## config.mk

```make
export PLATFORM = asap7
export DESIGN_NAME = input_conditioner
export DESIGN_NICKNAME = d
export VERILOG_FILES = /design/src/rtl/input_conditioner.sv
export SDC_FILE = /design/constraint.sdc
export NUM_CORES = 1
export LEC_CHECK = 0
export ABC_CLOCK_PERIOD_IN_PS = 261
export BUFFER_PORTS_ARGS = -buffer_cell BUFx2_ASAP7_75t_R
export CAP_MARGIN = 20
export CORE_UTILIZATION = 58
export CORNER = BC
export CTS_BUF_LIST = BUFx8_ASAP7_75t_R
export DETAILED_ROUTE_END_ITERATION = 7
export PLACE_DENSITY = 0.91
export SYNTH_ARGS = -nofsm -noshare
export SYNTH_HDL_FRONTEND = slang
export SYNTH_SLANG_ARGS = --single-unit
```

## constraint.sdc

```tcl
# times in ps, capacitances in fF
create_clock -name clk -period 261 [get_ports clk]
set_input_delay 39.15 -clock clk [delete_from_list [all_inputs] [get_ports clk]]
set_output_delay 39.15 -clock clk [all_outputs]
set_load 3 [all_outputs]
```

## src/rtl/input_conditioner.sv

```systemverilog
// Board input front end: 2-flop synchronisers and per-bit debounce for slide
// switches and push-buttons, with registered key edge pulses and a switch-change pulse.
module input_conditioner #(
    parameter int N_SW            = 10,
    parameter int N_KEY           = 2,
    parameter int DEBOUNCE_CYCLES = 500000,
    parameter int CNT_W           = 20,
    parameter int KEY_ACTIVE_LOW  = 1
) (
    input  logic             clk,
    input  logic             reset_n,
    input  logic [N_SW-1:0]  switch_raw,
    input  logic [N_KEY-1:0] key_raw,
    output logic [N_SW-1:0]  switch,
    output logic [N_KEY-1:0] key,
    output logic [N_KEY-1:0] key_press,
    output logic [N_KEY-1:0] key_release,
    output logic             switch_changed
);

    localparam int N_ALL = N_SW + N_KEY;

    // Keys are flipped after synchronisation so that internally pressed = 1.
    localparam logic [N_KEY-1:0] KEY_INV     = (KEY_ACTIVE_LOW != 0) ? '1 : '0;
    localparam logic [N_ALL-1:0] SYNC_RESET  = {KEY_INV, {N_SW{1'b0}}};
    localparam logic [N_ALL-1:0] POLARITY    = {KEY_INV, {N_SW{1'b0}}};
    localparam logic [CNT_W-1:0] CNT_LAST    = CNT_W'(DEBOUNCE_CYCLES - 1);

    logic [N_ALL-1:0] syncFirst;
    logic [N_ALL-1:0] syncSecond;
    logic [N_ALL-1:0] condIn;
    logic [N_ALL-1:0] stab;
    logic [N_ALL-1:0] accept;
    logic [N_ALL-1:0] stabNext;
    logic [CNT_W-1:0] cnt [N_ALL];

    assign condIn = syncSecond ^ POLARITY;

    // A bit is accepted on the edge where it has disagreed with stab for the
    // full debounce window; the counter saturates there and never wraps.
    always_comb begin
        accept = '0;
        for (int i = 0; i < N_ALL; i++) begin
            accept[i] = (condIn[i] != stab[i]) && (cnt[i] == CNT_LAST);
        end
        stabNext = stab ^ accept;
    end

    always_ff @(posedge clk) begin
        if (!reset_n) begin
            syncFirst      <= SYNC_RESET;
            syncSecond     <= SYNC_RESET;
            stab           <= '0;
            key_press      <= '0;
            key_release    <= '0;
            switch_changed <= 1'b0;
            for (int i = 0; i < N_ALL; i++) begin
                cnt[i] <= '0;
            end
        end else begin
            syncFirst      <= {key_raw, switch_raw};
            syncSecond     <= syncFirst;
            stab           <= stabNext;
            key_press      <= accept[N_ALL-1:N_SW] & ~stab[N_ALL-1:N_SW];
            key_release    <= accept[N_ALL-1:N_SW] & stab[N_ALL-1:N_SW];
            switch_changed <= |accept[N_SW-1:0];
            for (int i = 0; i < N_ALL; i++) begin
                if (condIn[i] == stab[i] || accept[i]) begin
                    cnt[i] <= '0;
                end else begin
                    cnt[i] <= cnt[i] + 1'b1;
                end
            end
        end
    end

    assign switch = stab[N_SW-1:0];
    assign key    = stab[N_ALL-1:N_SW];

endmodule

```

Word level (Yosys, flattened, before mapping)
Memory sizes are Yosys's and may differ from the RTL's. Index checks and enable logic that the tools add are counted.

RAM bits: 240. Memories: 1. Output and inout bits: 17. Input bits: 14. Register bits: 41.

Reductions and logical operators: 25. Bitwise gates (word level): 29. Eq/ne operators: 36. Mux-type cells: 97. $add $sub $neg: 12.

Memory list: cnt (depth 12, width 20, rd ports 12, clocked after memory_dff 0, write ports 12, line 35) `logic [CNT_W-1:0] cnt [N_ALL];`.

Operator list (count): 20-bit two-way mux (24); 20-bit by 1-bit adder with 20-bit output, second input constant (12); 20-bit by 19-bit equality test with 1-bit output, second input constant (12); 1-bit two-way mux (73); 1-bit bitwise OR (24); 1-bit equality test (12); 1-bit logical AND (12); 1-bit logical OR (12); 1-bit != test (12); 12-bit XOR (1); 10-bit OR reduction (1); 2-bit AND (2); 2-bit NOT (2).

Depth between registers and ports, before layout
Gate-level depths: netlist (run 1).

Depth in word-level cells: 9. Gate-level depth with buffers: 8.

Least setup slack after synthesis (run 1)
OpenSTA, ideal clock, no wires.

Path kind: register to register. From: memory cnt[2][0] (netlist: cnt[0][40]). To: memory cnt[2][19] (netlist: cnt[0][59]). Library setup time: 14.9 ps. Stages on the path, launching flop included: 7. Data required time: 246.1 ps. Data arrival time: 246.9 ps. Slack: -0.8 ps. Cell sequence: DFFHQNx1 > OR5x1 > OR5x1 > OR5x1 > OR4x1 > XOR2x2 > AND2x4.

RTL lines (line): start, declared (35).

==> results of run 1 <==
==> routing by layer <==
metal	vias up	track usage	routed length (microns)
M7	-	0	0
M3	326	0.1722	1229
M6	0	0	0
M2	5591	0.1778	965
M4	68	0.01672	130
M5	0	0.01680	67
M1	4387	-	-
==> power by group through the flow <==
| stage | sequential (mW) | combinational (mW) | clock [mW] |
|---|---|---|---|
| finish | 1.64 | 0.0560 | 1.31 |
| global route | 1.64 | 0.0585 | 1.37 |
| CTS | 1.64 | 0.0559 | 1.33 |
| detailed placement | 1.69 | 0.0477 | 0 |
| global placement | 1.69 | 0.0473 | 0 |
| floorplan | 1.69 | 0.0384 | 0 |
==> layout make-up <==
type | count | area [sq um] | area share
Multi-Input combinational cell | 826 | 81.02 | 0.4350
Inverter | 81 | 3.543 | 0.01902
Clock inverter | 16 | 0.8602 | 0.004619
Clock buffer | 42 | 7.348 | 0.03946
Sequential cell | 281 | 81.94 | 0.4400
Timing Repair Buffer | 99 | 7.917 | 0.04251
Tap cell | 124 | 3.616 | 0.01941
==> path summary, 6_finish.rpt <==
path | from | end | slack [ps] | cells past startpoint
min reg2reg | syncFirst[10] | syncSecond[10] | 31 | 1
max | cnt[0][42] | cnt[0][59] | 15 | 6
max reg2reg | cnt[0][42] | cnt[0][59] | 15 | 6
min | key_raw[1] | syncFirst[11] | 8 | 5
==> worst max-delay path, cell delays in order, from the launching register on <==
cell and delay [ps]:
DFFHQNx1 44, OR5x1 36, OR5x1 44, OR5x1 40, OR4x1 33, XOR2x2 27, AND2x4 13
==> sequential cells by signal, summed over array words and instances, names as in the netlist <==
register        flops
key_release         2
syncFirst          12
switch_changed      1
key_press           2
cnt               240
stab               12
syncSecond         12
==> kinds of logic (layout without fill, tap and decap cells) <==
group,count (synthesis),count (layout)
simple gates,699,699
flops,281,281
buf+inv,112,238
compound gates,65,65
xor+xnor,62,62
==> layout by cell type, fill, tap and decap left out, types with 32 or more instances in the layout <==
master / n
AND2x2: 85
XOR2x2: 49
DFFHQNx1: 281
OR2x2: 67
BUFx3: 43
BUFx8: 42
OR3x1: 77
NAND2x1: 156
OAI21x1: 39
OR4x1: 32
AND3x1: 186
BUFx2: 55
INVx1: 87
==> timing repair <==
| item | in CTS | in global routing |
|---|---|---|
| hold buffers | 25 | 0 |
| endpoints found under the hold margin | 13 | 0 |
| setup buffers | 0 | 0 |
==> stage by stage <==
stage / instances / total power [mW] / setup WS, ps / hold WS [ps]
2_1_floorplan: 1219 / 1.728 / 1.797 / 30.38
5_1_grt: 1469 / 3.068 / 9.768 / 5.277
3_5_place_dp: 1386 / 1.737 / 12.51 / 30.81
4_1_cts: 1469 / 3.019 / 16.31 / 4.671
3_3_place_gp: 1386 / 1.736 / 15.35 / 30.43
6_report: 1469 / 3.006 / 15.17 / 8.108
==> Yosys cell counts, drive strengths merged <==
cell type  instances
AND2              86
AND3             186
AND4              31
AND5              16
AO21               9
AO32               1
AO33               3
AOI21              1
BUF               31
DFFHQN           281
INV               81
NAND2            156
NOR2              15
NOR3               3
OA21               1
OA211             11
OAI21             39
OR2               67
OR3               77
OR4               32
OR5               30
XNOR2             13
XOR2              49
==> impl_results.md, run 1 <==
- Aggregate routed wire length: 2.392 mm
- Relative slew margins: 0.6716
- Antenna Violating Nets Remaining: 0
- Max Clock Skew: 4.384 ps
- Cell taking the most area after synthesis: DFFHQNx1
- Share of total power in the clock network: 0.437
- Final Wtd Congestion: 0.5343
- Required time of the critical path: 318 ps
- Power Dens Cells: 16,140 nW/um^2
- Net count of the mapped netlist: 1,233
- Sum of negative setup slack: 0 ps
- Area Overhead vs Synth: 10.35%
- Count of warnings emitted by yosys: 1
- Level count of the clock H-tree: 1
- Wire length of the first global-routing pass: 4.073 mm
- Top cells by area, synth: DFFHQNx1, AND3x1, NAND2x1
- Post-Place Cell Area: 176.2 sq um
- Dominant combinational cell family by area after synthesis: simple AND/OR/NAND/NOR gates
- Total DRC errors in the routed layout: 0
- Detailed-route wire length per cell: 1.628 microns
- Number of instances resized during post-cts repair: 0
- Setup violators final: 0
- Number of filler cells placed in the layout: 1,254
- Xor/xnor cell area share of the yosys netlist: 0.05891
- Number of distinct library cell variants in the gate-level netlist after synthesis: 25
- Sw Share: 0.2019
- Starting Density: 0.5927
- Fraction of post-synthesis cell area in the top cell type by area: 0.4855
- Highest net fanout along the worst path: 5
- Worst setup EP type: flop
- Largest net degree at the start of global routing: 21
- Final Core Density: 0.6541
- Mean Syn Cell Area: 0.1385 sq um
- Net load switching power: 0.6069 mW
- Leakage: 119.1 nW
- Net count reported at finish: 1,334
- Final non-filler cell area: 186.2 sq um
- Adder-cell area share of the yosys netlist: 0
- Latest clock arrival within the worst-skew pair: 64 ps
- Max Transition Viols Final: 0
- Detailed Routing Iterations Pass 1: 3
- Total half-perimeter wirelength after legalization and detailed placement: 1.661 mm
- Die extent in x: 19.06 microns
- Overall global routing resource usage: 0.07928
- Proportion of layout cells with a drive suffix above 1: 0.2833
- Setup repair after global routing missed its margin: no
- Via density per instance: 7.061
- Part of the power in registers: 0.545
- Class of the most critical hold timing path: input port to flop
- Standard-cell row count: 62
- Area enclosed by the die boundary: 363.2 sq um
- Power share of the combinational group: 0.019
- Gate count after technology mapping: 1,219
- Floorplan Core Area: 284.7 sq um
- Post-Synthesis Cell Area: 168.8 sq um
- Simple-gate share of the synthesized area: 0.3773
- DRC violation total after the first TritonRoute iteration: 213
- CTS Buffer Depth: 3
- Worst setup path category: flop to flop
- CTS tree: done
- Final clock period utilization by the worst path: 0.9419
- Worst ir drop on vdd: 0.007661 V
- Endpoints failing hold: 0
- Final worst path period need: 245.8 ps
- Chip height: 19.06 microns
- Worst slew pin tran: 105.1 ps
- # IOs: 31
- Timing-limited maximum frequency: 4068 MHz
- Clock slew at reported path FFs: 12 ps
- Outcome: finished, final reports clean
- Sinks on the clock net: 281
- Number of synthesized register bits: 281
- MaxCap Viol Count: 0
- Port-buffer cells: 30
- CTS buffer count: 31
- Arrival time worst endpoint: 303 ps
- Overflow after GRT: 0
- Sort of element at the start of the critical path: flop
- Number of global-route vias before repair: 9,848
- Fraction of the yosys area taken by sequential cells: 0.4855
- Post-synthesis compound-gate area fraction: 0.04380
- Vias after detailed routing: 10,370
- Antenna fix cells: 0
- Internal: 2.399 mW
- Clock root cell: BUFx8
No activity file was read; power rests on OpenSTA's default activity.
==> run 2, diff against run 1 <==
==> config.mk (replaced) <==
export PLATFORM = asap7
export DESIGN_NAME = input_conditioner
export DESIGN_NICKNAME = d
export VERILOG_FILES = /design/src/rtl/input_conditioner.sv
export SDC_FILE = /design/constraint.sdc
export NUM_CORES = 1
export LEC_CHECK = 0
export ABC_AREA = 1
export ABC_CLOCK_PERIOD_IN_PS = 261
export BUFFER_PORTS_ARGS = -buffer_cell BUFx2_ASAP7_75t_R
export CAP_MARGIN = 20
export CORE_UTILIZATION = 57
export CORNER = BC
export DETAILED_ROUTE_END_ITERATION = 7
export PLACE_DENSITY = 0.9
export SYNTH_ARGS = -nofsm -noshare
export SYNTH_HDL_FRONTEND = slang
export SYNTH_SLANG_ARGS = --single-unit
==> run 2 against run 1 <==
Compared with the run above:
- clock power grew 5%
- utilization fell by 3.0 points
- via count rose by 19%
==> impl_results.md, run 2 <==
- Number of distinct library cell variants in the gate-level netlist after synthesis: 31 (+24%)
- Clock slew at reported path FFs: 12 ps (about the same)
- Flip-flop count of the largest register after layout: 240 (unchanged)
- Final worst path period need: 218.2 ps (-27.64 ps)
- Highest net fanout along the worst path: 12 (+7)
- CTS tree: done
- Total DRC errors in the routed layout: 0 (unchanged)
- Power Dens Cells: 14,100 nW/um^2 (-13%)
- Post-Synthesis Cell Area: 202.5 sq um (+20%)
- Sum of negative setup slack: 0 ps (unchanged)
- Starting Density: 0.5785 (-0.01427)
- Standard-cell row count: 69 (+11%)
- Gate count after technology mapping: 1,619 (+33%)
- DRC violation total after the first TritonRoute iteration: 353 (+66%)
- Most instantiated cells after synthesis: DFFHQNx1, INVx1, NAND2x1, NOR2x1, AND3x1
- Most repeated cell in the gate-level netlist after synthesis: DFFHQNx1
- Most common cell after layout, fill and taps aside: DFFHQNx1
- Clock root cell: BUFx4
- Fraction of post-synthesis cell area in the top cell type by area: 0.4046 (-0.08088)
- Die extent in x: 20.85 microns (+9.4%)
- Largest reg by FF count: cnt
- Fraction of registers with async set or reset after synthesis: 0 (unchanged)
- Floorplan Core Area: 350.1 sq um (+23%)
- Class of the most critical hold timing path: input port to flop
- Power consumption: 3.080 mW (+2.5%)
- Number of global-route vias before repair: 11,890 (+21%)
- Net count of the mapped netlist: 1,633 (+32%)
- Top cells by area, synth: DFFHQNx1, NAND2x1, NOR2x1
- # IOs: 31 (unchanged)
- Detailed-route wire length per cell: 1.533 microns (-5.9%)
- Area Overhead vs Synth: 7.883%
- Worst setup path category: flop to flop
- Non-Filler Instances: 1,865 (+27%)
- Mean Syn Cell Area: 0.1251 sq um (-9.7%)
- Xor/xnor cell area share of the yosys netlist: 0.02534 (-0.03357)
- Overflow after GRT: 0 (unchanged)
- Commonest cells after routing, fill and taps aside: DFFHQNx1, INVx1, NAND2x1
- CTS Buffer Depth: 3 (unchanged)
- Max Clock Skew: 4.788 ps (+0.4037 ps)
- Total half-perimeter wirelength after legalization and detailed placement: 2.138 mm (+29%)
- Number of synthesized register bits: 281 (unchanged)
- Final Wtd Congestion: 0.5583 (+4.5%)
- MaxCap Viol Count: 0 (unchanged)
- Outcome: finished, final reports clean
- Number of instances resized during post-cts repair: 0 (unchanged)
- Setup violators final: 0 (unchanged)
- Worst setup EP type: flop
- Sort of element at the start of the critical path: flop
- Worst ir drop on vdd: 0.004196 V (-45%)
- Arrival time worst endpoint: 279 ps (-23 ps)
- Fraction of the yosys area taken by sequential cells: 0.4046 (-0.08088)
- Net count reported at finish: 1,718 (+29%)
- Timing-limited maximum frequency: 4583 MHz (+13%)
- Proportion of layout cells with a drive suffix above 1: 0.1940 (-0.08929)
- Adder-cell area share of the yosys netlist: 0 (unchanged)
- Dominant combinational cell family by area after synthesis: simple AND/OR/NAND/NOR gates
- Detailed Routing Iterations Pass 1: 4 (+1)
- Cells after DPL: 1,781 (+28%)
- Setup repair after global routing missed its margin: no
- Port-buffer cells: 30 (unchanged)
- Overall global routing resource usage: 0.08141 (+0.002128)
- Count of warnings emitted by yosys: 1 (unchanged)
- Required time of the critical path: 322 ps (+4 ps)
- Wire length of the first global-routing pass: 4.961 mm (+22%)
- Final clock period utilization by the worst path: 0.8360 (-0.1059)
- Antenna fix cells: 0 (unchanged)
- Antenna Violating Nets Remaining: 0 (unchanged)
- Simple-gate share of the synthesized area: 0.4024 (+0.02504)
- Worst slew pin tran: 71.67 ps (-33.41 ps)
- Chip height: 20.85 microns (+9.4%)
- Vias after detailed routing: 12,310 (+19%)
- Latest clock arrival within the worst-skew pair: 70 ps (+5 ps)
- Sinks on the clock net: 281 (unchanged)
- Level count of the clock H-tree: 2 (+1)
- Via density per instance: 6.603 (-6.5%)
- Post-synthesis compound-gate area fraction: 0.09820 (+0.05440)
- CTS buffer count: 34 (+9.7%)
- Endpoints failing hold: 0 (unchanged)
- Primary flip-flop cell chosen by synthesis mapping: DFFHQNx1
- Leakage: 130.5 nW (+9.6%)
- Max Transition Viols Final: 0 (unchanged)
- Aggregate routed wire length: 2.859 mm (+20%)
- Area enclosed by the die boundary: 434.7 sq um (+20%)
- Cell taking the most area after synthesis: DFFHQNx1
- Relative slew margins: 0.7760 (+0.1044)
- Number of filler cells placed in the layout: 1,604 (+28%)
- Largest net degree at the start of global routing: 17 (-19%)
==> run 2: cell count changes in the layout (fill, tap and decap cells not counted), sizes merged, moves of 25 or more <==
| cell | delta |
|---|---|
| AO21 | +48 |
| OA21 | +25 |
| NAND3 | +60 |
| OR5 | -30 |
| OR3 | -75 |
| NAND2 | +85 |
| NOR2 | +188 |
| AOI21 | +61 |
| OR2 | -52 |
| INV | +172 |
==> run 2: power by group <==
part	leakage, nW	switching [mW]	internal, mW
clock	7.14	0.574	0.800
combinational	77.2	0.0353	0.0311
sequential	46.2	0.00661	1.63
total	131	0.616	2.46
==> run 2: logic make-up after synthesis <==
family          count (synthesis)
compound gates                186
buf+inv                       290
xor+xnor                       32
simple gates                  830
flops                         281
==> run 2: path summary, 6_finish.rpt <==
check                 from             to  slack (ps)  cells past startpoint
min reg2reg   syncFirst[3]  syncSecond[3]          29                      1
max reg2reg     cnt[1][60]     cnt[1][78]          43                      8
min          switch_raw[7]   syncFirst[7]           6                      4
max             cnt[1][60]     cnt[1][78]          43                      8
==> run 2: layout make-up <==
class                      instances  area, sq um  share of cell area
multi-input combinational       1048        106.5              0.4875
sequential                       281        81.94              0.3750
inverter                         268        12.01             0.05499
clock buffer                      58        8.456             0.03871
timing repair buffer              71        5.468             0.02503
tap                              138        4.024             0.01842
clock inverter                     1      0.07290           0.0003337
==> run 2: worst max-delay path, cell delays in order (launching register included) <==
cell and delay [ps]:
DFFHQNx1 45, NOR2x1 18, NAND2x2 21, NOR2x1 17
NAND2x1 24, AND2x2 34, INVx2 19, AO21x1 21
NOR2x1 7
==> run 2: routing by layer <==
| metal | GRT usage | routed length (microns) | vias up |
|---|---|---|---|
| M1 | - | - | 5267 |
| M2 | 0.1869 | 1153 | 6624 |
| M3 | 0.1750 | 1481 | 360 |
| M4 | 0.01673 | 168 | 63 |
| M5 | 0.01462 | 55 | 0 |
| M6 | 0 | 0 | 0 |
| M7 | 0 | 0 | - |
==> run 2: through the flow <==
step           hold slack [ps]    util  area, sq um  setup slack [ps]
5_1_grt                  2.247  0.6241        218.5             35.25
3_3_place_gp             30.69  0.5945        208.1             45.48
6_report                 6.075  0.6241        218.5             42.81
4_1_cts                  2.889  0.6241        218.5             45.10
2_1_floorplan            30.38       -        202.5             59.10
3_5_place_dp             30.93  0.5945        208.1             41.77
==> run 2: timing repair <==
item,in CTS,in global routing
endpoints found under the hold margin,13,0
hold buffers,25,0
setup buffers,0,0
==> run 3, diff against run 2 <==
--- a/config.mk
+++ b/config.mk
@@ -6,7 +6,7 @@
 export NUM_CORES = 1
 export LEC_CHECK = 0
 export ABC_AREA = 1
-export ABC_CLOCK_PERIOD_IN_PS = 261
+export ABC_CLOCK_PERIOD_IN_PS = 190
 export BUFFER_PORTS_ARGS = -buffer_cell BUFx2_ASAP7_75t_R
 export CAP_MARGIN = 20
 export CORE_UTILIZATION = 57
==> constraint.sdc (replaced) <==
# times in ps, capacitances in fF
create_clock -name clk -period 190 [get_ports clk]
set_input_delay 28.5 -clock clk [delete_from_list [all_inputs] [get_ports clk]]
set_output_delay 28.5 -clock clk [all_outputs]
set_load 3 [all_outputs]
==> run 3 against run 2 <==
Compared with the run above:
- combinational power grew 67%
- setup slack lost 42 ps
- die area is the same
- via count grew 6.9%
- register-to-register slack lost 42 ps
- wire length grew 11%
- first-iteration DRC count shrank 18%
- largest power group unchanged
==> impl_results.md, run 3 (synthesis gave the netlist of run 2 again) <==
- Outcome: finished, final reports clean
- Worst path bufs/invs: 0 (-1)
- Worst ir drop on vdd: 0.005623 V (+34%)
- Latest clock arrival within the worst-skew pair: 71 ps (about the same)
- Proportion of layout cells with a drive suffix above 1: 0.2950 (+0.1010)
- Leakage: 159.8 nW (+22%)
- Setup repair after global routing missed its margin: yes
- CTS Buffer Depth: 3 (unchanged)
- Setup violators final: 0 (unchanged)
- CTS buffer count: 34 (unchanged)
- Final worst path period need: 189.6 ps (-28.56 ps)
- Standard-cell row count: 69 (unchanged)
- Area Overhead vs Synth: 18.13%
- Overall global routing resource usage: 0.08886 (+0.007443)
- Sort of element at the start of the critical path: flop
- Detailed Routing Iterations Pass 1: 6 (+2)
- Endpoints failing hold: 0 (unchanged)
- Largest reg by FF count: cnt
- Port-buffer cells: 30 (unchanged)
- Antenna Violating Nets Remaining: 0 (unchanged)
- Total half-perimeter wirelength after legalization and detailed placement: 2.270 mm (+6.2%)
- Final non-filler cell area: 239.2 sq um (+9.5%)
- DRC violation total after the first TritonRoute iteration: 290 (-18%)
- Commonest cells after routing, fill and taps aside: DFFHQNx1, INVx1, NAND2x1
- Vias after detailed routing: 13,160 (+6.9%)
- Sinks on the clock net: 281 (unchanged)
- Total DRC errors in the routed layout: 0 (unchanged)
- Starting Density: 0.5785 (unchanged)
- Power Dens Cells: 18,350 nW/um^2 (+30%)
- Critical path's slowest cell: DFFHQNx1
- Final clock period utilization by the worst path: 0.9980 (+0.1621)
- # IOs: 31 (unchanged)
- Net count reported at finish: 1,901 (+11%)
- Wire length of the first global-routing pass: 5.364 mm (+8.1%)
- Max Transition Viols Final: 0 (unchanged)
- Flip-flop count of the largest register after layout: 240 (unchanged)
- Worst reg-to-reg setup slack: 0.4 ps (-42 ps)
- Required time of the critical path: 251 ps (-71 ps)
- Antenna fix cells: 0 (unchanged)
- Worst setup EP type: flop
- Clock root cell: BUFx4
- Die extent in x: 20.85 microns (unchanged)
- Max Clock Skew: 5.130 ps (+0.3428 ps)
- Arrival time worst endpoint: 250 ps (-29 ps)
- Level count of the clock H-tree: 2 (unchanged)
- Aggregate routed wire length: 3.168 mm (+11%)
- Via density per instance: 6.419 (-2.8%)
- CTS tree: done
- Class of the most critical hold timing path: input port to flop
- Overflow after GRT: 0 (unchanged)
- Critical path's largest stage delay: 44 ps (about the same)
- Post-Place Cell Area: 223.3 sq um (+7.3%)
- Sum of negative setup slack: 0 ps (unchanged)
- Final Wtd Congestion: 0.5473 (-2.0%)
- Most used cell along the critical path: NOR2x2
- Chip height: 20.85 microns (unchanged)
- Floorplan Core Area: 350.1 sq um (unchanged)
- Clock slew at reported path FFs: 12 ps (about the same)
- Worst setup path category: flop to flop
- Largest net degree at the start of global routing: 17 (unchanged)
- Area enclosed by the die boundary: 434.7 sq um (unchanged)
- Cells along the critical path: NOR2x2 > NAND3x2 > NOR3x1 > NAND3x1 > NOR2x2 > NAND2x1 > AND3x1
- Relative slew margins: 0.8296 (+0.05362)
- MaxCap Viol Count: 0 (unchanged)
- CP top delay family: simple AND/OR/NAND/NOR gates
- Highest net fanout along the worst path: 5 (-7)
- Worst slew pin tran: 54.51 ps (-17.16 ps)
- Timing-limited maximum frequency: 5274 MHz (+15%)
- Number of global-route vias before repair: 12,970 (+9.1%)
- Detailed-route wire length per cell: 1.545 microns (+0.81%)
- Most common cell after layout, fill and taps aside: DFFHQNx1
-- run 3: power by group --
part,switching (mW),internal (mW),leakage (nW)
Clock,0.805,1.22,7.99
Combinational,0.0542,0.0565,105
Sequential,0.00838,2.24,46.3
Total,0.868,3.52,160
-- run 3: timing repair --
action | CTS | global route
pin swaps | 6 | 37
hold buffers | 37 | 0
resized for setup | 1 | 17
hold endpoints to repair | 18 | 0
setup endpoints to repair | 6 | 53
setup buffers | 6 | 23
-- run 3: worst reg2reg max path, stage delays in order (launching register included) --
cell,delay (ps)
DFFHQNx1,44
NOR2x2,17
NAND3x2,19
NOR3x1,19
NAND3x1,27
NOR2x2,20
NAND2x1,15
AND3x1,19
-- run 3: final timing paths --
kind	to	start	cells after the start
worst max register to register	cnt[0][76]	cnt[0][60]	7
worst max-delay path	cnt[0][76]	cnt[0][60]	7
worst min register to register	syncSecond[11]	syncFirst[11]	1
worst min-delay path	syncSecond[10]	reset_n	4
-- run 3: per-layer routing --
| metal | track usage | vias to the layer above | wire length (microns) |
|---|---|---|---|
| M7 | 0 | - | 0 |
| M6 | 0 | 0 | 0 |
| M5 | 0.02015 | 0 | 81 |
| M4 | 0.01871 | 71 | 202 |
| M3 | 0.1979 | 433 | 1691 |
| M2 | 0.1917 | 7031 | 1192 |
| M1 | - | 5623 | - |
-- run 3: cell type report --
class,count,area [sq um]
Inverter,268,12.16
Timing Repair Buffer,254,22.18
Multi-Input combinational cell,1048,109.5
Tap cell,138,4.024
Clock inverter,2,0.1458
Clock buffer,59,9.229
Fill cell,1469,110.9
Sequential cell,281,81.98
-- run 3: metrics by stage --
| step | total power [mW] | hold slack (ps) | setup slack [ps] | util | cells |
|---|---|---|---|---|---|
| floorplan | 2.388 | 30.38 | -9.704 | - | 1619 |
| global placement | 2.413 | 30.65 | -2.506 | 0.6377 | 1923 |
| detailed placement | 2.414 | 30.67 | -5.801 | 0.6377 | 1923 |
| CTS | 4.411 | 1.515 | 0.4818 | 0.6742 | 2027 |
| global route | 4.486 | 1.096 | -3.892 | 0.6833 | 2050 |
| finish | 4.390 | 3.801 | 0.3739 | 0.6833 | 2050 |
